<file path="config.mk">
export PLATFORM = ihp-sg13g2
export DESIGN_NAME = neopixel_tx_stream
export DESIGN_NICKNAME = d
export VERILOG_FILES = /design/src/rtl/neopixel_tx_stream.sv
export SDC_FILE = /design/constraint.sdc
export NUM_CORES = 1
export LEC_CHECK = 0
export BUFFER_PORTS_ARGS = -buffer_cell sg13g2_buf_2
export CORE_MARGIN = 30
export CORE_UTILIZATION = 64
export DETAILED_ROUTE_END_ITERATION = 8
export GPL_ROUTABILITY_DRIVEN = 1
export PLACE_DENSITY_LB_ADDON = 0.25
export SYNTH_ARGS = -nofsm -noshare
export SYNTH_HDL_FRONTEND = slang
export SYNTH_SLANG_ARGS = --single-unit
</file>
<file path="constraint.sdc">
create_clock -name i_clk -period 5.22 [get_ports i_clk]
set_clock_uncertainty 0.1 [all_clocks]
set_input_delay 0.783 -clock i_clk [delete_from_list [all_inputs] [get_ports i_clk]]
set_output_delay 0.783 -clock i_clk [all_outputs]
set_load 0.1 [all_outputs]
</file>
<file path="src/rtl/neopixel_tx_stream.sv">
// WS281x/SK6812 serial transmitter streaming a runtime-selected number of
// pixels from a synchronous pixel RAM, with next-pixel prefetch, abort and
// busy/done status.
module neopixel_tx_stream #(
  parameter int unsigned BITS_PER_PIXEL = 24,
  parameter int unsigned ADDR_W         = 8,
  parameter int unsigned CNT_W          = 16,
  parameter int unsigned T0H            = 3,
  parameter int unsigned T0L            = 9,
  parameter int unsigned T1H            = 6,
  parameter int unsigned T1L            = 6,
  parameter int unsigned TRESET         = 800
) (
  input  logic                      i_clk,
  input  logic                      i_reset,
  input  logic                      i_start,
  input  logic [ADDR_W:0]           i_num_pixels,
  input  logic                      i_abort,
  output logic [ADDR_W-1:0]         o_mem_addr,
  input  logic [BITS_PER_PIXEL-1:0] i_mem_data,
  output logic                      o_led_out,
  output logic                      o_busy,
  output logic                      o_done
);

  localparam int unsigned NUM_W = ADDR_W + 1;
  localparam int unsigned BIT_W = $clog2(BITS_PER_PIXEL);

  typedef enum logic [2:0] {
    S_IDLE  = 3'd0,
    S_FETCH = 3'd1,
    S_HIGH  = 3'd2,
    S_LOW   = 3'd3,
    S_LATCH = 3'd4
  } state_t;

  state_t                    r_state;
  logic [CNT_W-1:0]          r_cnt;
  logic [NUM_W-1:0]          r_num;
  logic [NUM_W-1:0]          r_pix;
  logic [BIT_W-1:0]          r_bit;
  logic [BITS_PER_PIXEL-1:0] r_sr;
  logic [BITS_PER_PIXEL-1:0] r_pf;
  logic                      r_pf_d1;
  logic                      r_pf_d2;
  logic [ADDR_W-1:0]         r_mem_addr;
  logic                      r_led;
  logic                      r_busy;
  logic                      r_done;

  state_t                    w_state_nxt;
  logic [CNT_W-1:0]          w_cnt_nxt;
  logic [NUM_W-1:0]          w_num_nxt;
  logic [NUM_W-1:0]          w_pix_nxt;
  logic [BIT_W-1:0]          w_bit_nxt;
  logic [BITS_PER_PIXEL-1:0] w_sr_nxt;
  logic [BITS_PER_PIXEL-1:0] w_pf_nxt;
  logic                      w_pf_req;
  logic [ADDR_W-1:0]         w_addr_nxt;
  logic                      w_led_nxt;
  logic                      w_busy_nxt;
  logic                      w_done_nxt;

  // Phase-end and pixel-boundary decodes shared by both combinational blocks
  logic [CNT_W-1:0] w_high_last;
  logic [CNT_W-1:0] w_low_last;
  logic             w_fetch_end;
  logic             w_high_end;
  logic             w_low_end;
  logic             w_latch_end;
  logic             w_last_bit;
  logic             w_last_pix;
  logic [NUM_W-1:0] w_num_m1;
  logic [NUM_W-1:0] w_pix_p2;
  logic [NUM_W-1:0] w_addr_sat;

  assign w_high_last = r_sr[BITS_PER_PIXEL-1] ? CNT_W'(T1H - 1) : CNT_W'(T0H - 1);
  assign w_low_last  = r_sr[BITS_PER_PIXEL-1] ? CNT_W'(T1L - 1) : CNT_W'(T0L - 1);
  assign w_fetch_end = (r_cnt == CNT_W'(1));
  assign w_high_end  = (r_cnt == w_high_last);
  assign w_low_end   = (r_cnt == w_low_last);
  assign w_latch_end = (r_cnt == CNT_W'(TRESET - 1));
  assign w_last_bit  = (r_bit == BIT_W'(BITS_PER_PIXEL - 1));
  assign w_num_m1    = r_num - NUM_W'(1);
  assign w_last_pix  = (r_pix == w_num_m1);
  assign w_pix_p2    = r_pix + NUM_W'(2);
  // Prefetch address saturates at the last valid pixel index
  assign w_addr_sat  = (w_pix_p2 > w_num_m1) ? w_num_m1 : w_pix_p2;

  // State register
  always_ff @(posedge i_clk or posedge i_reset) begin
    if (i_reset) begin
      r_state <= S_IDLE;
    end else begin
      r_state <= w_state_nxt;
    end
  end

  // Next-state logic; abort wins over any phase completion
  always_comb begin
    w_state_nxt = r_state;
    case (r_state)
      S_IDLE: begin
        if (i_start) begin
          w_state_nxt = (i_num_pixels == '0) ? S_LATCH : S_FETCH;
        end
      end
      S_FETCH: begin
        if (i_abort)          w_state_nxt = S_LATCH;
        else if (w_fetch_end) w_state_nxt = S_HIGH;
      end
      S_HIGH: begin
        if (i_abort)         w_state_nxt = S_LATCH;
        else if (w_high_end) w_state_nxt = S_LOW;
      end
      S_LOW: begin
        if (i_abort) begin
          w_state_nxt = S_LATCH;
        end else if (w_low_end) begin
          w_state_nxt = (w_last_bit && w_last_pix) ? S_LATCH : S_HIGH;
        end
      end
      S_LATCH: begin
        if (w_latch_end) w_state_nxt = S_IDLE;
      end
      default: w_state_nxt = S_IDLE;
    endcase
  end

  // Output and datapath next values
  always_comb begin
    w_cnt_nxt  = (r_state == S_IDLE || w_state_nxt != r_state) ? '0 : CNT_W'(r_cnt + CNT_W'(1));
    w_led_nxt  = (w_state_nxt == S_HIGH);
    w_num_nxt  = r_num;
    w_pix_nxt  = r_pix;
    w_bit_nxt  = r_bit;
    w_sr_nxt   = r_sr;
    w_pf_nxt   = r_pf_d2 ? i_mem_data : r_pf;
    w_pf_req   = 1'b0;
    w_addr_nxt = r_mem_addr;
    w_busy_nxt = r_busy;
    w_done_nxt = 1'b0;
    case (r_state)
      S_IDLE: begin
        if (i_start) begin
          w_num_nxt  = i_num_pixels;
          w_pix_nxt  = '0;
          w_bit_nxt  = '0;
          w_addr_nxt = '0;
          w_busy_nxt = 1'b1;
        end
      end
      S_FETCH: begin
        if (!i_abort && w_fetch_end) begin
          w_sr_nxt   = i_mem_data;
          w_addr_nxt = (r_num > NUM_W'(1)) ? ADDR_W'(1) : '0;
          w_pf_req   = 1'b1;
        end
      end
      S_LOW: begin
        if (!i_abort && w_low_end) begin
          if (!w_last_bit) begin
            w_sr_nxt  = r_sr << 1;
            w_bit_nxt = BIT_W'(r_bit + BIT_W'(1));
          end else if (!w_last_pix) begin
            w_sr_nxt   = r_pf;
            w_bit_nxt  = '0;
            w_pix_nxt  = NUM_W'(r_pix + NUM_W'(1));
            w_addr_nxt = ADDR_W'(w_addr_sat);
            w_pf_req   = 1'b1;
          end
        end
      end
      S_LATCH: begin
        if (w_latch_end) begin
          w_busy_nxt = 1'b0;
          w_done_nxt = 1'b1;
        end
      end
      default: ;
    endcase
  end

  // Datapath and output registers
  always_ff @(posedge i_clk or posedge i_reset) begin
    if (i_reset) begin
      r_cnt      <= '0;
      r_num      <= '0;
      r_pix      <= '0;
      r_bit      <= '0;
      r_sr       <= '0;
      r_pf       <= '0;
      r_pf_d1    <= 1'b0;
      r_pf_d2    <= 1'b0;
      r_mem_addr <= '0;
      r_led      <= 1'b0;
      r_busy     <= 1'b0;
      r_done     <= 1'b0;
    end else begin
      r_cnt      <= w_cnt_nxt;
      r_num      <= w_num_nxt;
      r_pix      <= w_pix_nxt;
      r_bit      <= w_bit_nxt;
      r_sr       <= w_sr_nxt;
      r_pf       <= w_pf_nxt;
      r_pf_d1    <= w_pf_req;
      r_pf_d2    <= r_pf_d1;
      r_mem_addr <= w_addr_nxt;
      r_led      <= w_led_nxt;
      r_busy     <= w_busy_nxt;
      r_done     <= w_done_nxt;
    end
  end

  assign o_mem_addr = r_mem_addr;
  assign o_led_out  = r_led;
  assign o_busy     = r_busy;
  assign o_done     = r_done;

endmodule

</file>
==> impl_metrics.toml, run 1 <==
[yosys]
avg_inst_size_synth_um2 = 15.9
synthDominantAreaCellType = "dfrbpq_1"
ys_seq_elements = 103
synth-xor-area-share = 0.0522
yosys_warnings = 1
compound_gate_fraction_of_synth_area = 0.133
synth_comb_area_leader = "simple AND/OR/NAND/NOR gates"
synth_nets = 738
synth_area_um2 = 11100
synth.distinct_cells = 34
synthCells = 701
most_instantiated_cells_after_synthesis = "107 x nand2_1, 103 x dfrbpq_1, 63 x a21oi_1"
ys_dominant_reg_cell = "dfrbpq_1"
synth-seq-area-share = 0.454
synthMostInstantiatedCell = "nand2_1"
post-synth-top-area-fraction = 0.454
post_synth_mux_area_share = 0.0620
synth_simple_gate_area_frac = 0.218
synth.top_cells.by_area = "dfrbpq_1 45%, nand2_1 7.0%, mux2_1 6.2%"

[placed_design]
place.detailed.hpwl_um = 15600
place.gp.congestion = 0.502
dp_cells = 741
dp_worst_setup_slack_ns = 2.34
place.port_buffers = 47

[clocking]
path_clk_slew_ns = 0.04
cts_tree = "done"
numClockSinks = 103
clk_root_buffer_cell = "buf_4"
cts_buffer_depth = 2
numCtsBuffers = 17
worstSkewPairLatency_ns = 0.34
cts_resized = 0
cts_hold_buf = 0
htree_levels = 4
cts_post_setup_buffers_inserted = 0

[sta]
timing.final.max_slew_violations = 0
setup_total_negative_slack_ns = 0
rsz0062_at_grt = "false"
maxClockFrequency_mhz = 342
fin_ws_ns = 2.30
worst_relative_slew_slack = 0.732
finalSetupViolations = 0
worst_pin_slew_ns = 0.672
final.min_clock_period_ns = 2.92
timing.final.hold_violations = 0
fanout_violations = 1
layout_worst_path_cycle_share = 0.560

[critical_path]
worst_r2r_startpoint = "r_num[2]"
cpLargestDelayFamily = "simple AND/OR/NAND/NOR gates"
cp.buffers_inverters = 3
required_ns = 5.33
cp-start-kind = "flop"
crit_chain = "nor4_2, nand3_1, a21o_1, a221oi_1, nand4_1, o21ai_1, and2_2, buf_1, buf_1, buf_1, nand2_1, o21ai_1"
worst_setup_path_end_kind = "flop"
crit_path_top_delay_cell = "nand4_1"
slowest_delay_ns = 0.36
startpoint = "r_num[2]"
arrival_ns = 3.03
cp_max_fo = 8
crit_type = "flop to flop"
cp_common_cell = "buf_1"

[routing]
finalWirelength_um = 19700
dr.pass1.iters = 4
detail_route.iter0.violations = 294
metal3_wirelength_um = 8780
wl_metal4_um = 981
detail_route.wirelength.metal2_um = 9940
detail_route.drc_violations = 0
routed_via_density = 6.63
route.antenna.remaining_nets = 0
detail_route.wl_per_cell_um = 25.7
vias = 5086

[power]
irDropWorstVdd_mv = 2.52
pwr_density_cell_nw_per_um2 = 213
power_leakage_nw = 389

[floorplan]
area_of_the_core_region_um2 = 16900
ios = 48
chipHeight_um = 192
floorplan.die.width_um = 192
well_tap_count = 0
row_count = 34
floorplan.die_area_um2 = 36800
floorplan.initialDensity = 0.658

[finish]
antenna-diode-count = 0
multiInputGateArea_um2 = 5170
filler_cell_count = 810
post_route_cells_drive_above_1_share = 0.0887
sequential_cell_area_um2 = 5050
layout.nets = 797
layout.cells.non_filler = 767
syn_to_final_growth_pct = 4.70

[outcome]
violated_checks = "fanout limit"
result_of_the_run = "finished with violations"

[grt]
metal4_usage = 0.00302
globalRoutemetal3Util = 0.113
grt_first_pass_wirelength_um = 31100
global_route.overflow_total = 0
grt_usage = 0.0718
use_metal2 = 0.179
antenna_found_initial = 0
grt_pass1_vias = 4999
grt_max_degree = 17
grt_most_used_layer = "Metal2"

[flow_run]
drv_cap = 0

[worst_hold_path]
min-delay-path-class = "flop to flop"
hold_path.startpoint = "r_pf_d1"
==> cell usage in the layout (no fill, tap or decap) <==
master	instances
or2_1	7
a21o_1	8
nand3_1	24
buf_1	59
a21oi_1	63
or4_1	4
buf_8	16
buf_2	47
nor4_1	13
nor4_2	1
nand2_1	107
nor3_1	21
o21ai_1	62
nor2b_1	7
buf_4	1
inv_4	1
and3_1	6
inv_1	30
nand3b_1	8
xnor2_1	29
and2_2	1
dfrbpq_1	103
and4_1	4
a221oi_1	12
nor2_1	49
a21o_2	1
and2_1	8
xor2_1	11
nand2b_1	9
a22oi_1	5
mux2_1	38
nand4_1	9
or3_1	3
==> worst paths after layout <==
kind / to / slack [ns] / depth (start not counted)
max: r_sr[14] / 2.30 / 12
min: r_pf_d2 / 0.11 / 0
max reg2reg: r_sr[14] / 2.30 / 12
min reg2reg: r_pf_d2 / 0.11 / 0
max in group asynchronous: r_state[1] / 3.62 / 5
min in group asynchronous: r_pf[3] / 0.61 / 2
==> stage by stage <==
stage / hold WS (ns) / util / power, mW / instance area (µm²)
after floorplan: 0.0836 / - / 1.96 / 11100
after global placement: 0.0846 / 0.663 / 2.01 / 11200
after detailed placement: 0.103 / 0.663 / 2.04 / 11200
after CTS: 0.115 / 0.689 / 2.48 / 11600
after global routing: 0.113 / 0.689 / 2.58 / 11600
final: 0.109 / 0.689 / 2.47 / 11600
==> area by class of cell <==
cell class,count,area share
Inverter,22,0.0108
Multi-Input combinational cell,510,0.445
Clock buffer,17,0.0337
Clock inverter,9,0.00421
Timing Repair Buffer,106,0.0734
Sequential cell,103,0.433
==> routing by layer <==
metal,part of all wire,up-vias
Metal5,0,-
Metal1,-,2602
Metal2,0.50,2327
Metal4,0.050,0
Metal3,0.45,157
==> cell families after synthesis <==
group,count (synthesis)
AO/OA/AOI/OAI,151
XOR/XNOR,40
buffers and inverters,88
flip-flops,103
multiplexers,38
AND/OR/NAND/NOR,281
==> where the power goes <==
part | internal, mW | switching [mW]
logic | 0.236 | 0.311
clock network | 0.237 | 0.195
registers | 1.39 | 0.109
total | 1.86 | 0.615
==> sequential cells by signal, summed over array words and instances (netlist names), 3 cells and up <==
name        count
r_sr           24
o_mem_addr      8
r_num           9
r_pix           9
r_bit           5
r_state         3
r_cnt          16
r_pf           24
Power figures use the tool's default switching activity.
==> inputs of run 2 (changes only) <==
- CORE_UTILIZATION: 64 -> 61
- clock period: 5.22 -> 2.8 ns (I/O delays scaled with it)
==> impl_metrics.toml, run 2 (synthesis results as in run 1) <==
[sta]
timing.final.max_slew_violations = 0
maxClockFrequency_mhz = 388
finalSetupViolations = 0
rsz0062_at_grt = "false"
fin_ws_ns = 0.220
worst_pin_slew_ns = 0.602
final.min_clock_period_ns = 2.58
setup_total_negative_slack_ns = 0
timing.final.hold_violations = 0
layout_worst_path_cycle_share = 0.922
worst_relative_slew_slack = 0.760
fanout_violations = 1

[routing]
dr.pass1.iters = 4
vias = 5042
route.antenna.remaining_nets = 0
finalWirelength_um = 19300
routed_via_density = 6.52
detail_route.iter0.violations = 265
detail_route.drc_violations = 0
detail_route.wl_per_cell_um = 24.9

[finish]
filler_cell_count = 902
syn_to_final_growth_pct = 5.12
antenna-diode-count = 0
mostFrequentLayoutCells = "107 x nand2_1, 103 x dfrbpq_1, 63 x a21oi_1, 63 x buf_1, 62 x o21ai_1"
top_regs = "r_pf: 24 flops, r_sr: 24 flops, r_cnt: 16 flops"
final_common_cell = "nand2_1"
layout.nets = 803
post_route_cells_drive_above_1_share = 0.0906

[floorplan]
ios = 48
chipHeight_um = 195
floorplan.initialDensity = 0.625
floorplan.die.width_um = 195
well_tap_count = 0
area_of_the_core_region_um2 = 17800
floorplan.die_area_um2 = 38000
row_count = 35

[grt]
grt_pass1_vias = 5057
grt_max_degree = 17
antenna_found_initial = 0
global_route.overflow_total = 0
grt_usage = 0.0677
grt_first_pass_wirelength_um = 31400

[clocking]
path_clk_slew_ns = 0.04
cts_resized = 0
numClockSinks = 103
cts_hold_buf = 0
clk_root_buffer_cell = "buf_4"
cts_buffer_depth = 2
cts_post_setup_buffers_inserted = 0
htree_levels = 4
cts_tree = "done"
worstSkewPairLatency_ns = 0.35
numCtsBuffers = 17

[power]
seq_power_share = 0.603
netSwitchingFraction = 0.247
p_switching_mw = 1.14
irDropWorstVdd_mv = 6.64
report.power.total_mw = 4.61
power_frac_clock = 0.176
cellInternalPower_mw = 3.47
pwr_density_cell_nw_per_um2 = 394
power_leakage_nw = 438
comb_power_share = 0.221

[critical_path]
slowest_delay_ns = 0.33
worst_setup_path_end_kind = "flop"
cp-start-kind = "flop"
arrival_ns = 2.70
crit_path_top_delay_cell = "nor4_2"
cpLargestDelayFamily = "simple AND/OR/NAND/NOR gates"
crit_type = "flop to flop"
cp.buffers_inverters = 2
crit_chain = "nor4_2, nand3_1, a21o_1, a221oi_1, nand4_1, o21ai_1, and2_2, buf_2, buf_1, nand2_1, o21ai_1"
cp_common_cell = "o21ai_1"
cp_max_fo = 8
required_ns = 2.92

[placed_design]
place.gp.congestion = 0.522
place.detailed.hpwl_um = 15300
place.port_buffers = 47
dp_worst_setup_slack_ns = 0.263

[flow_run]
drv_cap = 0

[outcome]
violated_checks = "fanout limit"
result_of_the_run = "finished with violations"

[worst_hold_path]
min-delay-path-class = "flop to flop"
[run 2: cell count changes in the layout (fill, tap and decap cells not counted)]
| cell | before | now |
|---|---|---|
| buf_2 | 47 | 49 |
| buf_1 | 59 | 63 |
[run 2: cell type report]
cell class,count,area [µm²],share of cell area
clock inverter,9,49.0,0.00419
timing repair buffer,112,902,0.0771
multi-input combinational,510,5170,0.443
clock buffer,17,392,0.0335
inverter,22,125,0.0107
sequential,103,5050,0.432
[run 2: power groups by stage]
stage	sequential, mW	clock (mW)	combinational, mW
floorplan	2.74	0	0.919
global placement	2.79	0	0.973
detailed placement	2.80	0	1.01
CTS	2.78	0.825	1.01
global route	2.81	0.880	1.13
finish	2.78	0.811	1.02
[run 2: final timing paths]
path                            startpoint  endpoint  slack, ns  cells after the start
max in group asynchronous          i_reset  r_sr[15]       1.58                      5
worst max-delay path              r_num[2]   r_sr[5]       0.22                     11
worst min register to register     r_pf_d1   r_pf_d2       0.09                      0
worst max register to register    r_num[2]   r_sr[5]       0.22                     11
worst min-delay path               r_pf_d1   r_pf_d2       0.09                      0
min in group asynchronous          i_reset   r_pf[3]       0.27                      2
[run 2: through the flow]
stage          hold slack (ns)  cells  utilization  area (µm²)
6_report                0.0945    773        0.657       11700
5_1_grt                 0.0912    773        0.657       11700
4_1_cts                  0.105    773        0.657       11700
3_5_place_dp            0.0925    747        0.633       11200
3_3_place_gp            0.0867    747        0.633       11200
2_1_floorplan           0.0836    701            -       11100
[run 2: routing by layer]
layer / GRT usage / vias up / routed length, µm
Metal5: 0 / - / 18
Metal3: 0.109 / 106 / 8790
Metal2: 0.167 / 2312 / 9850
Metal4: 0.00114 / 2 / 611
Metal1: - / 2622 / -
==> inputs of run 3 (changes only) <==
--- a/config.mk
+++ b/config.mk
@@ -7,5 +7,6 @@
 export LEC_CHECK = 0
+export ABC_AREA = 1
 export BUFFER_PORTS_ARGS = -buffer_cell sg13g2_buf_2
 export CORE_MARGIN = 30
-export CORE_UTILIZATION = 61
+export CORE_UTILIZATION = 60
 export DETAILED_ROUTE_END_ITERATION = 8
--- a/constraint.sdc
+++ b/constraint.sdc
@@ -4,2 +4,2 @@
 set_output_delay 0.42 -clock i_clk [all_outputs]
-set_load 0.1 [all_outputs]
+set_load 0.02 [all_outputs]
==> impl_metrics.toml, run 3 <==
[grt]
grt_max_degree = 17
antenna_found_initial = 0
global_route.overflow_total = 0
grt_usage = 0.0659
grt_first_pass_wirelength_um = 28500
grt_pass1_vias = 4654

[finish]
syn_to_final_growth_pct = 9.41
post_layout_utilization_of_the_core = 0.663
layout.nets = 753
post_route_cells_drive_above_1_share = 0.174
top_regs = "r_pf: 24 flops, r_sr: 24 flops, r_cnt: 16 flops"
final_common_cell = "dfrbpq_1"
mostFrequentLayoutCells = "103 x dfrbpq_1, 93 x nand2_1, 69 x inv_1, 62 x nor2_1, 48 x buf_2"
antenna-diode-count = 0

[power]
pwr_density_cell_nw_per_um2 = 410
power_leakage_nw = 400
irDropWorstVdd_mv = 3.43

[placed_design]
place.detailed.hpwl_um = 13500
place.gp.congestion = 0.484
place.port_buffers = 47

[routing]
vias = 4455
detail_route.drc_violations = 0
route.antenna.remaining_nets = 0
routed_via_density = 6.16
dr.pass1.iters = 5
detail_route.iter0.violations = 220
finalWirelength_um = 17400
detail_route.wl_per_cell_um = 24.0

[worst_hold_path]
hold_path.startpoint = "r_pf_d1"
hold-path-cell-count = 0
min-delay-path-class = "flop to flop"
holdPathEnd = "r_pf_d2"

[critical_path]
slowest_delay_ns = 0.23
crit_type = "flop to flop"
crit_path_top_delay_cell = "dfrbpq_1"
r2r_cells = 15
cp_common_cell = "nand2_2"
cpLargestDelayFamily = "simple AND/OR/NAND/NOR gates"
reg_to_reg_endpoint = "r_pix[3]"
crit_chain = "nor2_2, nand2_2, xnor2_1, xnor2_1, nand2_1, nor3_2, nand2_2, or2_1, nand3_1, buf_1, nand2_2, buf_1, inv_2, nor3_1, nor3_1"
reg2reg_slack_ns = 0.65
cp_max_fo = 8
worst_setup_path_end_kind = "flop"
cp.buffers_inverters = 3
cp-start-kind = "flop"
worst_r2r_startpoint = "r_num[0]"
arrival_ns = 2.24
required_ns = 2.90

[clocking]
cts_post_setup_buffers_inserted = 0
clk_root_buffer_cell = "buf_4"
cts_resized = 0
htree_levels = 4
numClockSinks = 103
worstSkewPairLatency_ns = 0.34
cts_buffer_depth = 2
cts_tree = "done"
path_clk_slew_ns = 0.04
cts_hold_buf = 0
numCtsBuffers = 17

[floorplan]
chipHeight_um = 189
well_tap_count = 0
floorplan.die_area_um2 = 35800
floorplan.initialDensity = 0.606
floorplan.die.width_um = 189
row_count = 34
ios = 48
area_of_the_core_region_um2 = 16500

[yosys]
synth_area_um2 = 10000
avg_inst_size_synth_um2 = 15.9
ys_dominant_reg_cell = "dfrbpq_1"
yosys_warnings = 1
ys_seq_elements = 103
synthMostInstantiatedCell = "dfrbpq_1"
synth_nets = 667
most_instantiated_cells_after_synthesis = "103 x dfrbpq_1, 93 x nand2_1, 62 x nor2_1"
synth.top_cells.by_area = "dfrbpq_1 50%, nand2_1 6.7%, mux2_1 4.9%"
synth.distinct_cells = 29
synth-seq-area-share = 0.504
post-synth-top-area-fraction = 0.504
synthCells = 630
synthDominantAreaCellType = "dfrbpq_1"

[sta]
timing.final.hold_violations = 0
worst_pin_slew_ns = 0.269
final.min_clock_period_ns = 2.15
fanout_violations = 1
timing.final.max_slew_violations = 0
finalSetupViolations = 0
setup_total_negative_slack_ns = 0
rsz0062_at_grt = "false"
layout_worst_path_cycle_share = 0.766
worst_relative_slew_slack = 0.893
maxClockFrequency_mhz = 466

[outcome]
violated_checks = "fanout limit"
result_of_the_run = "finished with violations"

[flow_run]
drv_cap = 0
[run 3: layer usage]
layer / up-vias / GRT usage / routed length (µm)
Metal4: 0 / 0.00148 / 643
Metal2: 1994 / 0.174 / 9530
Metal3: 116 / 0.0973 / 7190
Metal1: 2345 / - / -
Metal5: - / 0 / 0
[run 3: per-stage QoR]
step           hold WS [ns]  cells  area (µm²)  setup slack, ns  power, mW
6_report             0.0994    723       11000            0.654       4.49
5_1_grt               0.101    723       11000            0.412       4.71
4_1_cts              0.0913    723       11000            0.646       4.51
3_5_place_dp         0.0876    697       10500            0.654       3.71
3_3_place_gp         0.0858    697       10500            0.786       3.66
2_1_floorplan        0.0836    630       10000            0.300       3.49
[run 3: cell families (layout without fill, tap and decap cells)]
| group | Yosys count | in the layout | share of synthesized area |
|---|---|---|---|
| buf+inv | 89 | 182 | 0.0614 |
| mux | 27 | 27 | 0.0489 |
| xor+xnor | 29 | 29 | 0.0420 |
| simple gates | 279 | 279 | 0.239 |
| flops | 103 | 103 | 0.504 |
| compound gates | 103 | 103 | 0.106 |
[run 3: area by class of cell]
class / count / area (µm²)
clock buffer: 17 / 392
clock inverter: 9 / 49.0
fill: 845 / 5570
inverter: 68 / 392
multi-input combinational: 438 / 4360
sequential: 103 / 5050
timing repair buffer: 88 / 726
[run 3: how the worst max path moves through the flow]
stage | end | depth (start not counted) | slack (ns) | start
2_1_floorplan | o_busy | 1 | 0.30 | i_reset
3_3_place_gp | r_sr[9] | 14 | 0.79 | r_num[0]
3_5_place_dp | r_pix[3] | 15 | 0.65 | r_num[0]
4_1_cts | r_pix[3] | 15 | 0.65 | r_num[0]
5_1_grt | r_sr[8] | 16 | 0.41 | r_num[0]
6_report | r_pix[3] | 15 | 0.65 | r_num[0]
[run 3: where the power goes]
part	internal, mW	switching (mW)	total (mW)
Clock	0.441	0.359	0.800
Sequential	2.58	0.167	2.75
Combinational	0.406	0.538	0.944
Total	3.43	1.06	4.49
